===== config.mk =====
export PLATFORM = asap7
export DESIGN_NAME = alu_share_arbiter_flat
export DESIGN_NICKNAME = d
export VERILOG_FILES = /design/src/rtl/alu_pkg.sv /design/src/rtl/alu_share_arbiter_if.sv /design/src/rtl/alu_share_arbiter_rr_grant.sv /design/src/rtl/alu_share_arbiter.sv /design/src/flat_wrapper.sv
export SDC_FILE = /design/constraint.sdc
export NUM_CORES = 1
export LEC_CHECK = 0
export BUFFER_PORTS_ARGS = -buffer_cell BUFx2_ASAP7_75t_R
export CAP_MARGIN = 20
export CORE_MARGIN = 2.5
export CORE_UTILIZATION = 25
export CORNER = TC
export CTS_BUF_LIST = BUFx8_ASAP7_75t_R
export DETAILED_ROUTE_END_ITERATION = 10
export HOLD_SLACK_MARGIN = 3.0
export PLACE_DENSITY = 0.56
export REMOVE_ABC_BUFFERS = 1
export SLEW_MARGIN = 15
export SYNTH_ARGS = -nofsm -noshare
export SYNTH_HDL_FRONTEND = slang
export SYNTH_SLANG_ARGS = --single-unit

===== constraint.sdc =====
# times in ps, capacitances in fF
create_clock -name clk -period 250 [get_ports clk]
set_input_delay 37.5 -clock clk [delete_from_list [all_inputs] [get_ports clk]]
set_output_delay 37.5 -clock clk [all_outputs]
set_load 2 [all_outputs]

===== src/rtl/alu_pkg.sv =====
// ----------------------------------------------------------------------------
// alu_pkg : ALU op-codes and arbiter state encoding shared by the block.
// Revision: 1.0
// ----------------------------------------------------------------------------
`default_nettype none

package alu_pkg;

  localparam logic [3:0] ALU_AND  = 4'd0;
  localparam logic [3:0] ALU_OR   = 4'd1;
  localparam logic [3:0] ALU_ADD  = 4'd2;
  localparam logic [3:0] ALU_XOR  = 4'd3;
  localparam logic [3:0] ALU_NOR  = 4'd4;
  localparam logic [3:0] ALU_NAND = 4'd5;
  localparam logic [3:0] ALU_SUB  = 4'd6;
  localparam logic [3:0] ALU_SLT  = 4'd7;
  localparam logic [3:0] ALU_SLTU = 4'd8;
  localparam logic [3:0] ALU_SLL  = 4'd12;
  localparam logic [3:0] ALU_SRL  = 4'd13;
  localparam logic [3:0] ALU_SRA  = 4'd15;

  typedef enum logic [1:0] {
    ST_IDLE = 2'd0,
    ST_EXEC = 2'd1,
    ST_RESP = 2'd2
  } arb_state_t;

endpackage

`default_nettype wire


===== src/rtl/alu_share_arbiter_if.sv =====
// ----------------------------------------------------------------------------
// alu_share_arbiter_if : requester-side request/response bundle.
// Revision: 1.0
// ----------------------------------------------------------------------------
`default_nettype none

interface alu_share_arbiter_if #(
  parameter int NUM_REQ = 2,
  parameter int DATA_W  = 32,
  parameter int CTRL_W  = 4
);

  logic [NUM_REQ-1:0]        req_valid;
  logic [NUM_REQ-1:0]        req_ready;
  logic [NUM_REQ*CTRL_W-1:0] req_control;
  logic [NUM_REQ*DATA_W-1:0] req_source_A;
  logic [NUM_REQ*DATA_W-1:0] req_source_B;
  logic [NUM_REQ-1:0]        resp_valid;
  logic [NUM_REQ-1:0]        resp_ready;
  logic [DATA_W-1:0]         resp_result;
  logic                      resp_zero;

  modport master (
    output req_valid, req_control, req_source_A, req_source_B, resp_ready,
    input  req_ready, resp_valid, resp_result, resp_zero
  );

  modport slave (
    input  req_valid, req_control, req_source_A, req_source_B, resp_ready,
    output req_ready, resp_valid, resp_result, resp_zero
  );

endinterface

`default_nettype wire


===== src/rtl/alu_share_arbiter_rr_grant.sv =====
// ----------------------------------------------------------------------------
// rr_grant : combinational round-robin picker, first request at or above ptr.
// Revision: 1.0
// ----------------------------------------------------------------------------
`default_nettype none

module rr_grant #(
  parameter int N     = 2,
  parameter int PTR_W = 1
) (
  input  logic [N-1:0]     i_req,
  input  logic [PTR_W-1:0] i_ptr,
  output logic [N-1:0]     o_grant
);

  logic [PTR_W:0] w_idx;
  logic           w_found;

  always_comb begin
    o_grant = '0;
    w_found = 1'b0;
    w_idx   = '0;
    for (int k = 0; k < N; k++) begin
      // Extra index bit keeps ptr+k from overflowing before the wrap.
      w_idx = {1'b0, i_ptr} + (PTR_W+1)'(k);
      if (w_idx >= (PTR_W+1)'(N)) begin
        w_idx = w_idx - (PTR_W+1)'(N);
      end
      if (!w_found && i_req[w_idx[PTR_W-1:0]]) begin
        o_grant[w_idx[PTR_W-1:0]] = 1'b1;
        w_found                   = 1'b1;
      end
    end
  end

endmodule

`default_nettype wire


===== src/rtl/alu_share_arbiter.sv =====
// ----------------------------------------------------------------------------
// alu_share_arbiter : round-robin sharing of one external ALU between NUM_REQ
// requesters. Optional macro ALU_LOCAL_ZERO_EN derives the zero flag locally.
// Revision: 1.0
// ----------------------------------------------------------------------------
`default_nettype none

module alu_share_arbiter #(
  parameter int NUM_REQ = 2,
  parameter int DATA_W  = 32,
  parameter int CTRL_W  = 4
) (
  input  logic                clk,
  input  logic                rst_n,
  alu_share_arbiter_if.slave  bus,
  output logic [CTRL_W-1:0]   alu_control,
  output logic [DATA_W-1:0]   alu_source_A,
  output logic [DATA_W-1:0]   alu_source_B,
  input  logic [DATA_W-1:0]   alu_result,
  input  logic                alu_zero
);

  import alu_pkg::*;

  localparam int PTR_W = (NUM_REQ > 1) ? $clog2(NUM_REQ) : 1;

  arb_state_t          r_state;
  logic [PTR_W-1:0]    r_rr_ptr;
  logic [PTR_W-1:0]    r_owner;
  logic [CTRL_W-1:0]   r_op_ctrl;
  logic [DATA_W-1:0]   r_op_a;
  logic [DATA_W-1:0]   r_op_b;
  logic [DATA_W-1:0]   r_result;
  logic                r_zero;
  logic [NUM_REQ-1:0]  r_resp_valid;

  logic [NUM_REQ-1:0]  w_grant;
  logic [PTR_W-1:0]    w_gidx;
  logic [PTR_W-1:0]    w_next_ptr;
  logic                w_accept;
  logic                w_zero_in;
  logic [NUM_REQ-1:0]  w_owner_oh;
  logic [CTRL_W-1:0]   w_sel_ctrl;
  logic [DATA_W-1:0]   w_sel_a;
  logic [DATA_W-1:0]   w_sel_b;

  rr_grant #(
    .N     (NUM_REQ),
    .PTR_W (PTR_W)
  ) u_rr_grant (
    .i_req   (bus.req_valid),
    .i_ptr   (r_rr_ptr),
    .o_grant (w_grant)
  );

  always_comb begin
    w_gidx = '0;
    for (int i = 0; i < NUM_REQ; i++) begin
      if (w_grant[i]) begin
        w_gidx = PTR_W'(i);
      end
    end
  end

  assign w_next_ptr = (w_gidx == PTR_W'(NUM_REQ-1)) ? '0 : w_gidx + PTR_W'(1);
  assign w_sel_ctrl = bus.req_control [w_gidx*CTRL_W +: CTRL_W];
  assign w_sel_a    = bus.req_source_A[w_gidx*DATA_W +: DATA_W];
  assign w_sel_b    = bus.req_source_B[w_gidx*DATA_W +: DATA_W];
  assign w_owner_oh = NUM_REQ'(1) << r_owner;

  assign w_accept = (r_state == ST_IDLE) && (|w_grant);

  // Grant is combinational; rst_n gating keeps req_ready low while held in reset.
  assign bus.req_ready = (rst_n && (r_state == ST_IDLE)) ? w_grant : '0;

`ifdef ALU_LOCAL_ZERO_EN
  logic w_unused_alu_zero;
  assign w_unused_alu_zero = alu_zero;
  assign w_zero_in         = (alu_result == '0);
`else
  assign w_zero_in = alu_zero;
`endif

  always_ff @(posedge clk or negedge rst_n) begin
    if (!rst_n) begin
      r_state      <= ST_IDLE;
      r_rr_ptr     <= '0;
      r_owner      <= '0;
      r_op_ctrl    <= '0;
      r_op_a       <= '0;
      r_op_b       <= '0;
      r_result     <= '0;
      r_zero       <= 1'b0;
      r_resp_valid <= '0;
    end else begin
      case (r_state)
        ST_IDLE: begin
          if (w_accept) begin
            r_op_ctrl <= w_sel_ctrl;
            r_op_a    <= w_sel_a;
            r_op_b    <= w_sel_b;
            r_owner   <= w_gidx;
            r_rr_ptr  <= w_next_ptr;
            r_state   <= ST_EXEC;
          end
        end
        ST_EXEC: begin
          r_result     <= alu_result;
          r_zero       <= w_zero_in;
          r_resp_valid <= w_owner_oh;
          r_state      <= ST_RESP;
        end
        ST_RESP: begin
          // Only the owner's resp_ready can retire the response.
          if (bus.resp_ready[r_owner]) begin
            r_resp_valid <= '0;
            r_state      <= ST_IDLE;
          end
        end
        default: begin
          r_resp_valid <= '0;
          r_state      <= ST_IDLE;
        end
      endcase
    end
  end

  assign bus.resp_valid  = r_resp_valid;
  assign bus.resp_result = r_result;
  assign bus.resp_zero   = r_zero;

  assign alu_control  = r_op_ctrl;
  assign alu_source_A = r_op_a;
  assign alu_source_B = r_op_b;

endmodule

`default_nettype wire

===== src/flat_wrapper.sv =====
// flat-port wrapper written by rule: the top's interface ports become plain ports
module alu_share_arbiter_flat import alu_pkg::*;
#(
  parameter int NUM_REQ = 2,
  parameter int DATA_W  = 32,
  parameter int CTRL_W  = 4
)
  (clk, rst_n, alu_control, alu_source_A, alu_source_B, alu_result, alu_zero, bus_req_valid, bus_req_control, bus_req_source_A, bus_req_source_B, bus_resp_ready, bus_req_ready, bus_resp_valid, bus_resp_result, bus_resp_zero);
  alu_share_arbiter_if #(.NUM_REQ(NUM_REQ), .DATA_W(DATA_W), .CTRL_W(CTRL_W)) bus_i ();
  input  logic clk;
  input  logic rst_n;
  output logic [CTRL_W-1:0] alu_control;
  output logic [DATA_W-1:0] alu_source_A;
  output logic [DATA_W-1:0] alu_source_B;
  input  logic [DATA_W-1:0] alu_result;
  input  logic alu_zero;
  input wire logic [$bits(bus_i.req_valid)-1:0] bus_req_valid;
  input wire logic [$bits(bus_i.req_control)-1:0] bus_req_control;
  input wire logic [$bits(bus_i.req_source_A)-1:0] bus_req_source_A;
  input wire logic [$bits(bus_i.req_source_B)-1:0] bus_req_source_B;
  input wire logic [$bits(bus_i.resp_ready)-1:0] bus_resp_ready;
  output wire logic [$bits(bus_i.req_ready)-1:0] bus_req_ready;
  output wire logic [$bits(bus_i.resp_valid)-1:0] bus_resp_valid;
  output wire logic [$bits(bus_i.resp_result)-1:0] bus_resp_result;
  output wire logic [$bits(bus_i.resp_zero)-1:0] bus_resp_zero;
  assign bus_i.req_valid = bus_req_valid;
  assign bus_i.req_control = bus_req_control;
  assign bus_i.req_source_A = bus_req_source_A;
  assign bus_i.req_source_B = bus_req_source_B;
  assign bus_i.resp_ready = bus_resp_ready;
  assign bus_req_ready = bus_i.req_ready;
  assign bus_resp_valid = bus_i.resp_valid;
  assign bus_resp_result = bus_i.resp_result;
  assign bus_resp_zero = bus_i.resp_zero;
  alu_share_arbiter #(.NUM_REQ(NUM_REQ), .DATA_W(DATA_W), .CTRL_W(CTRL_W)) u_core (.clk(clk), .rst_n(rst_n), .bus(bus_i), .alu_control(alu_control), .alu_source_A(alu_source_A), .alu_source_B(alu_source_B), .alu_result(alu_result), .alu_zero(alu_zero));
endmodule

==> results of run 1 <==
==> per-stage QoR <==
| stage | area (µm²) | hold slack, ps |
|---|---|---|
| after floorplan | 69.9 | 16.3 |
| after global placement | 95.7 | 33.3 |
| after detailed placement | 95.7 | 33.2 |
| after CTS | 101 | 3.76 |
| after global routing | 106 | 3.00 |
| final | 106 | 6.59 |
==> registers in the layout, summed over array words and instances, names as in the netlist <==
register,flops
u_core.alu_control,4
u_core.alu_source_A,32
u_core.alu_source_B,32
u_core.bus.resp_result,32
u_core.bus.resp_valid,2
u_core.bus.resp_zero,1
u_core.r_owner,1
u_core.r_rr_ptr,1
u_core.r_state,2
==> logic make-up (layout without fill, tap and decap cells) <==
kind of cell    after synthesis  after routing  share of synthesized area (%)
buf+inv                     138            505                           11.0
compound gates              112            112                           23.5
flops                       107            107                           59.7
simple gates                 44             44                           5.75
other cells                   1            107                         0.0644
==> final timing paths <==
kind | endpoint | cells after the start | from
worst max-delay path | bus_req_ready[0] | 5 | u_core.r_state[0]
worst min-delay path | u_core.alu_source_A[25] | 2 | bus_req_source_A[25]
worst max register to register | u_core.alu_source_B[31] | 6 | u_core.r_state[0]
worst min register to register | u_core.r_rr_ptr | 2 | u_core.r_rr_ptr
max in group asynchronous | u_core.bus.resp_result[10] | 4 | rst_n
min in group asynchronous | u_core.alu_source_B[17] | 3 | rst_n
==> worst max-delay path, stage by stage (launching register included) <==
cell and delay [ps]:
DFFASRHQNx1 66, AND2x4 27, OA211x2 38, BUFx6f 20, AND2x4 18, BUFx6f 17
==> cells in the mapped netlist, types with 2 or more instances <==
master	instances	share of area (%)
AND2x2	4	0.52
AND3x1	2	0.26
AO21x1	37	4.8
AO222x2	68	18
AOI21x1	2	0.34
BUFx2	21	2.3
BUFx6f	8	1.7
DFFASRHQNx1	107	60
INVx1	109	7.0
NOR2x1	34	4.4
OA211x2	2	0.34
OAI21x1	2	0.34
==> metal layers <==
metal	routed length (µm)	GRT usage (%)
M7	0	0
M2	880	12.9
M3	842	8.32
M6	3	0
M4	565	6.47
M5	212	3.49
==> repair_timing <==
| item | 4_1_cts | 5_1_grt |
|---|---|---|
| setup buffers | 6 | 3 |
| hold buffers | 35 | 35 |
| pin swaps | 2 | 3 |
| endpoints found under the hold margin | 34 | 29 |
| cloned | 0 | 5 |
| gates resized for setup | 10 | 19 |
| endpoints found under the setup margin | 2 | 63 |
==> where the power goes <==
part | total (mW) | internal, mW | switching [mW]
combinational | 1.48 | 0.748 | 0.728
clock | 0.326 | 0.138 | 0.188
sequential | 0.967 | 0.858 | 0.109
==> cell type report <==
class	instances	area (µm²)
tie cells	107	4.68
flip-flops and latches	107	40.6
repair buffers	380	30.4
well taps	120	3.50
clock inverters	7	0.642
multi-input cells	156	20.0
fillers	1290	160
clock buffers	9	1.57
inverters	109	4.77
==> metrics.txt, run 1 <==
status=complete, but fails checks; failing checks=negative setup slack; largest net degree at the start of global routing=about 110; commonest non-fill, non-tap cells in the layout=346 x BUFx2, 109 x INVx1, 107 x DFFASRHQNx1, 107 x TIEHIx1, 68 x AO222x2; RSZ-0062 raised after global routing=yes; Initial Util=between 20% and 30%; Worst Slack Setup Final=-29.9 ps; Max-cap violations=0; CP max FO=3; Most used DFF post-synth=DFFASRHQNx1; Clock Sinks=approximately 110; overall global routing resource usage=under 10%; clk buf depth=2; drt pass-1 iters=4; Site Rows=60; cell total after placement=895; Chip Width=21.5 µm; antenna fix cells=0; type of the worst setup path=reg -> out; I/O pin cnt=280; worst slack, placed=approximately 16 ps; Min-Delay Path Class=in -> reg; area delta synth->final=56.3%; Post-Syn Area per Cell=between 0.15 and 0.2 µm²; Yosys warning total=1; Cells after Synth=402; core area=~270 µm²; Layout Nets=roughly 1000; drt via density=approximately 6.2; P per Cell Area=26100 nW/µm²; f_max=approximately 3.6 GHz; HPWL Detailed=~1.9 mm; Tcrit/Tclk final=112%; final setup skew=about 2.7 ps; IO Port Bufs=about 280; WL/cell=between 2 and 3 µm; Antenna Violating Nets Remaining=0; most common cell after layout, fill and taps aside=BUFx2; grt ovf=0; Leakage=a little over 70 nW; via count=around 6200; fraction of layout cells with a size suffix above 1=54.1%; final wirelength=~2.5 mm; Tmin final=roughly 280 ps; CP Launch Type=flip-flop; Final Hold Viols=0; final core utilization=between 30% and 40%; Max Slew Vio Count=0; routability cong.=0.523; final setup fails=28; DRC viols=0; vias in the first global route=between 5000 and 6000; insertion delay of the later-clocked pin in the worst-skew pair=around 56 ps; first-pass GRT wire length=around 3.4 mm; data arrival time of the worst path=242 ps; clock slew at reported path FFs=approximately 22 ps; total design power=between 2 and 3 mW; VDD IR-drop max=8.59 mV; relative slew slack=between 50% and 60%; post-synth cell types=18; fin cells=995; CP endpoint kind=output pin; FFs w/ async S/R, synth=100%; Starting DRT DRC Count=122; post-synthesis register bit count=107; FF-to-FF setup slack=-3 ps; TNS Setup=-80.9 ps; Root Driver=BUFx8; CTS Buf Count=9; Data required, critical path=around 210 ps; H-tree lvl count=3; Cell Area, Synth=67.9 µm²; Die H=approximately 21 µm; sequential area share after synthesis=59.7%; Die Area=approximately 460 µm²; Slew @ Worst Pin=around 150 ps; TritonCTS clock tree=done
Note: power is estimated with default switching activity, not from simulation.
==> run 2: changes to the inputs <==
SKIP_CTS_REPAIR_TIMING = 1   (was default)
==> metrics.txt, run 2 (synthesized netlist as in run 1, its figures left out) <==
status=complete, but fails checks; failing checks=negative setup slack; final wirelength=2.45 mm (-2.1%); final setup skew=2.74 ps (-0.00374 ps); I/O pin cnt=280 (unchanged); Chip Width=21.5 µm (unchanged); IO Port Bufs=279 (unchanged); grt ovf=0 (unchanged); data arrival time of the worst path=248 ps (+5 ps); M2 WL=862 µm (-2.0%); Die Area=462 µm² (unchanged); Final Hold Viols=0 (unchanged); Tcrit/Tclk final=114% (+2.2 points); Worst Slack Setup Final=-35.4 ps (-5.45 ps); relative slew slack=63.2% (+9.9 points); Root Driver=BUFx8; worst slack, placed=16.1 ps (unchanged); area delta synth->final=53.8%; final hold slack=6.54 ps (-0.0439 ps); power share of the clock group=12.0% (+0.2 points); via count=6181 (-0.34%); overall global routing resource usage=6.02% (-0.098 points); switching share of total power=37.2% (+0.19 points); clock slew at reported path FFs=22 ps (about the same); Tmin final=285 ps (+5.45 ps); WL/cell=2.47 µm (-1.6%); Data required, critical path=213 ps (about the same); CP endpoint kind=output pin; Site Rows=60 (unchanged); sequential share of power=35.5% (+0.6 points); most common cell after layout, fill and taps aside=BUFx2; f_max=3.50 GHz (-1.9%); M3 WL=811 µm (-3.7%); total design power=2.72 mW (-1.7%); insertion delay of the later-clocked pin in the worst-skew pair=55 ps (about the same); vias in the first global route=5150 (-4.3%); Layout Nets=1040 (-0.48%); RSZ-0062 raised after global routing=yes; first-pass GRT wire length=3.35 mm (-2.5%); fin cells=990 (-0.50%); type of the worst setup path=reg -> out; antenna fix cells=0 (unchanged); clk buf depth=2 (unchanged); Clock Sinks=107 (unchanged); CP max FO=4 (+1); core area=266 µm² (unchanged); TritonCTS clock tree=done; Pint=1.71 mW (-2.0%); M4 wire len=553 µm (-2.1%); cell total after placement=895 (unchanged); VDD IR-drop max=8.55 mV (-0.45%); switching power=1.01 mW (-1.2%); fillers=1293 (+0.23%); drt via density=6.24 (+0.16%); HPWL Detailed=1.92 mm (unchanged); Die H=21.5 µm (unchanged); Initial Util=25.5% (unchanged); largest net degree at the start of global routing=107 (unchanged); fraction of layout cells with a size suffix above 1=53.7% (-0.38 points); final core utilization=39.3% (-0.64 points); H-tree lvl count=3 (unchanged); Min-Delay Path Class=in -> reg; combinational share of power=52.5% (-0.8 points); P per Cell Area=26100 nW/µm² (-0.13%); commonest non-fill, non-tap cells in the layout=345 x BUFx2, 109 x INVx1, 107 x DFFASRHQNx1, 107 x TIEHIx1, 68 x AO222x2; final setup fails=17 (-39%); Leakage=68.5 nW (-5.2%); drt pass-1 iters=4 (unchanged); routability cong.=0.523 (unchanged); Antenna Violating Nets Remaining=0 (unchanged); CP Launch Type=flip-flop; Slew @ Worst Pin=118 ps (-31.6 ps); DRC viols=0 (unchanged); Starting DRT DRC Count=120 (-1.6%); Max Slew Vio Count=0 (unchanged); CTS Buf Count=9 (unchanged); Max-cap violations=0 (unchanged)
run 2: stage by stage:
stage               instance area (µm²)  TNS (ps)
global route                        104      -151
floorplan                          69.9     -9992
CTS                                97.9     -87.4
finish                              104     -72.1
detailed placement                 95.7         0
global placement                   95.7         0
run 2: per-layer routing:
layer	GRT usage, %	vias to the layer above	share of wire (%)
M3	7.97	515	33
M5	3.58	2	8.9
M2	12.2	3319	35
M4	7.00	133	23
M7	0	-	0
M6	0	0	0.12
M1	-	2212	-
run 2: area by class of cell:
cell class,instances,area [µm²],area share [%]
flip-flops and latches,107,40.6,38.8
repair buffers,375,28.8,27.6
multi-input cells,156,19.9,19.1
inverters,109,4.77,4.56
tie cells,107,4.68,4.48
well taps,120,3.50,3.35
clock buffers,9,1.57,1.51
clock inverters,7,0.642,0.614
run 2: final timing paths:
path,to,cells past startpoint,slack (ps),start
max,bus_req_ready[0],5,-35,u_core.r_state[1]
min,u_core.alu_source_B[18],2,7,bus_req_source_B[18]
max reg2reg,u_core.alu_source_B[14],4,-2,u_core.r_state[1]
min reg2reg,u_core.alu_source_B[21],2,75,u_core.alu_source_B[21]
max in group asynchronous,u_core.bus.resp_result[6],5,98,rst_n
min in group asynchronous,u_core.alu_source_B[17],3,7,rst_n
run 2: worst max-delay path: stages, from the launching register on:
cell	delay, ps
DFFASRHQNx1	65
AND2x4	27
OA211x2	41
BUFx6f	21
AND2x4	19
BUFx6f	17
run 2: power by group through the flow:
stage	clock network, mW	registers (mW)	logic [mW]
floorplan	0	0.975	0.886
global placement	0	0.980	1.38
detailed placement	0	0.982	1.38
CTS	0.337	0.970	1.38
global route	0.350	0.981	1.51
finish	0.326	0.967	1.43
==> run 3: changes to the inputs <==
SETUP_SLACK_MARGIN = 15.0   (was default)
==> metrics.txt, run 3 (synthesized netlist as in run 1, its figures left out) <==
status=complete, but fails checks; failing checks=negative setup slack; Clock Sinks=107 (unchanged); crit path cell chain=AND2x4 -> OA211x2 -> BUFx6f -> AND2x4 -> BUFx6f; Layout Nets=1043 (+0.29%); Data required, critical path=213 ps (about the same); RSZ-0062 raised after global routing=yes; final core utilization=39.6% (+0.30 points); combinational share of power=53.1% (+0.6 points); Max-cap violations=0 (unchanged); first-pass GRT wire length=3.35 mm (unchanged); final hold slack=6.73 ps (+0.185 ps); clk buf depth=2 (unchanged); most common cell after layout, fill and taps aside=BUFx2; total design power=2.76 mW (+1.2%); Site Rows=60 (unchanged); overall global routing resource usage=6.02% (unchanged); Pint=1.73 mW (+1.3%); Chip Width=21.5 µm (unchanged); relative slew slack=61.8% (-1.5 points); IO Port Bufs=279 (unchanged); insertion delay of the later-clocked pin in the worst-skew pair=55 ps (about the same); type of the worst setup path=reg -> out; TritonCTS clock tree=done; routability cong.=0.523 (unchanged); antenna fix cells=0 (unchanged); CP peak stage delay=65 ps (about the same); VDD IR-drop max=9.05 mV (+5.8%); Final Hold Viols=0 (unchanged); Worst Slack Setup Final=-35.1 ps (+0.264 ps); largest net degree at the start of global routing=107 (unchanged); drt pass-1 iters=4 (unchanged); cell total after placement=895 (unchanged); CP endpoint kind=output pin; H-tree lvl count=3 (unchanged); data arrival time of the worst path=248 ps (about the same); f_max=3.51 GHz (about the same); final setup fails=2 (-15); HPWL Detailed=1.92 mm (unchanged); Max Slew Vio Count=0 (unchanged); TNS Setup=-55.9 ps (+16.2 ps); Tmin final=285 ps (-0.264 ps); Tcrit/Tclk final=114% (about the same); worst slack, placed=16.1 ps (unchanged); fin cells=993 (+0.30%); fillers=1291 (-0.15%); commonest non-fill, non-tap cells in the layout=345 x BUFx2, 108 x INVx1, 107 x DFFASRHQNx1, 107 x TIEHIx1, 68 x AO222x2; final wirelength=2.48 mm (+1.2%); Root Driver=BUFx8; I/O pin cnt=280 (unchanged); area delta synth->final=55.0%; fraction of layout cells with a size suffix above 1=54.1% (+0.39 points); switching share of total power=37.2% (-0.042 points); Leakage=70.0 nW (+2.2%); Die H=21.5 µm (unchanged); crit path max-delay cell type=DFFASRHQNx1; P per Cell Area=26200 nW/µm² (+0.47%); power share of the clock group=11.8% (-0.2 points); clock slew at reported path FFs=22 ps (about the same); vias in the first global route=5150 (unchanged); fin area=105 µm² (+0.77%); grt ovf=0 (unchanged); placed instance area=95.7 µm² (unchanged); CP Launch Type=flip-flop; CP max FO=4 (unchanged); core area=266 µm² (unchanged); switching power=1.02 mW (+1.1%); Slew @ Worst Pin=122 ps (+4.71 ps); WL/cell=2.50 µm (+0.92%); Min-Delay Path Class=in -> reg; Die Area=462 µm² (unchanged); final setup skew=2.70 ps (-0.0317 ps); drt via density=6.21 (-0.56%); Initial Util=25.5% (unchanged); via count=6165 (-0.26%); Starting DRT DRC Count=113 (-5.8%); Antenna Violating Nets Remaining=0 (unchanged); sequential share of power=35.1% (-0.4 points); CTS Buf Count=9 (unchanged); DRC viols=0 (unchanged)
==> run 3: final cells by class <==
| type | instances | area, µm² | share of cell area [%] |
|---|---|---|---|
| well taps | 120 | 3.50 | 3.32 |
| clock inverters | 7 | 0.642 | 0.609 |
| tie cells | 107 | 4.68 | 4.45 |
| repair buffers | 378 | 29.5 | 28.0 |
| flip-flops and latches | 107 | 40.6 | 38.5 |
| multi-input cells | 156 | 20.0 | 19.0 |
| clock buffers | 9 | 1.57 | 1.50 |
| inverters | 109 | 4.78 | 4.54 |
==> run 3: routing by layer <==
metal	part of all wire (%)	vias up	wire length, µm	global-route usage [%]
M1	-	2218	-	-
M2	35	3298	863	12.2
M3	34	516	835	7.97
M4	23	131	560	7.00
M5	8.7	2	215	3.58
M6	0.12	0	3	0
M7	0	-	0	0
==> run 3: path summary, 6_finish.rpt <==
check	from	endpoint	depth (start not counted)	slack (ps)
max in group asynchronous	rst_n	u_core.alu_source_B[12]	5	94
worst min-delay path	bus_req_source_B[18]	u_core.alu_source_B[18]	2	7
worst max register to register	u_core.r_state[1]	u_core.alu_source_A[22]	6	0.5
min in group asynchronous	rst_n	u_core.alu_source_B[17]	3	7
worst min register to register	u_core.alu_source_B[27]	u_core.alu_source_B[27]	2	75
worst max-delay path	u_core.r_state[1]	bus_req_ready[0]	5	-35
==> run 3: power groups by stage <==
stage | combinational [mW] | clock (mW) | sequential (mW)
global placement | 1.38 | 0 | 0.980
floorplan | 0.886 | 0 | 0.975
detailed placement | 1.38 | 0 | 0.982
CTS | 1.38 | 0.337 | 0.970
global route | 1.54 | 0.350 | 0.982
finish | 1.46 | 0.326 | 0.968
==> run 3: critical path: cells and delay by family (launching register included) <==
family	cells	cell delay (ps)
AOI/OAI and AO/OA	1	41
buffers and inverters	2	38
DFF	1	65
and+or+nand+nor	2	46
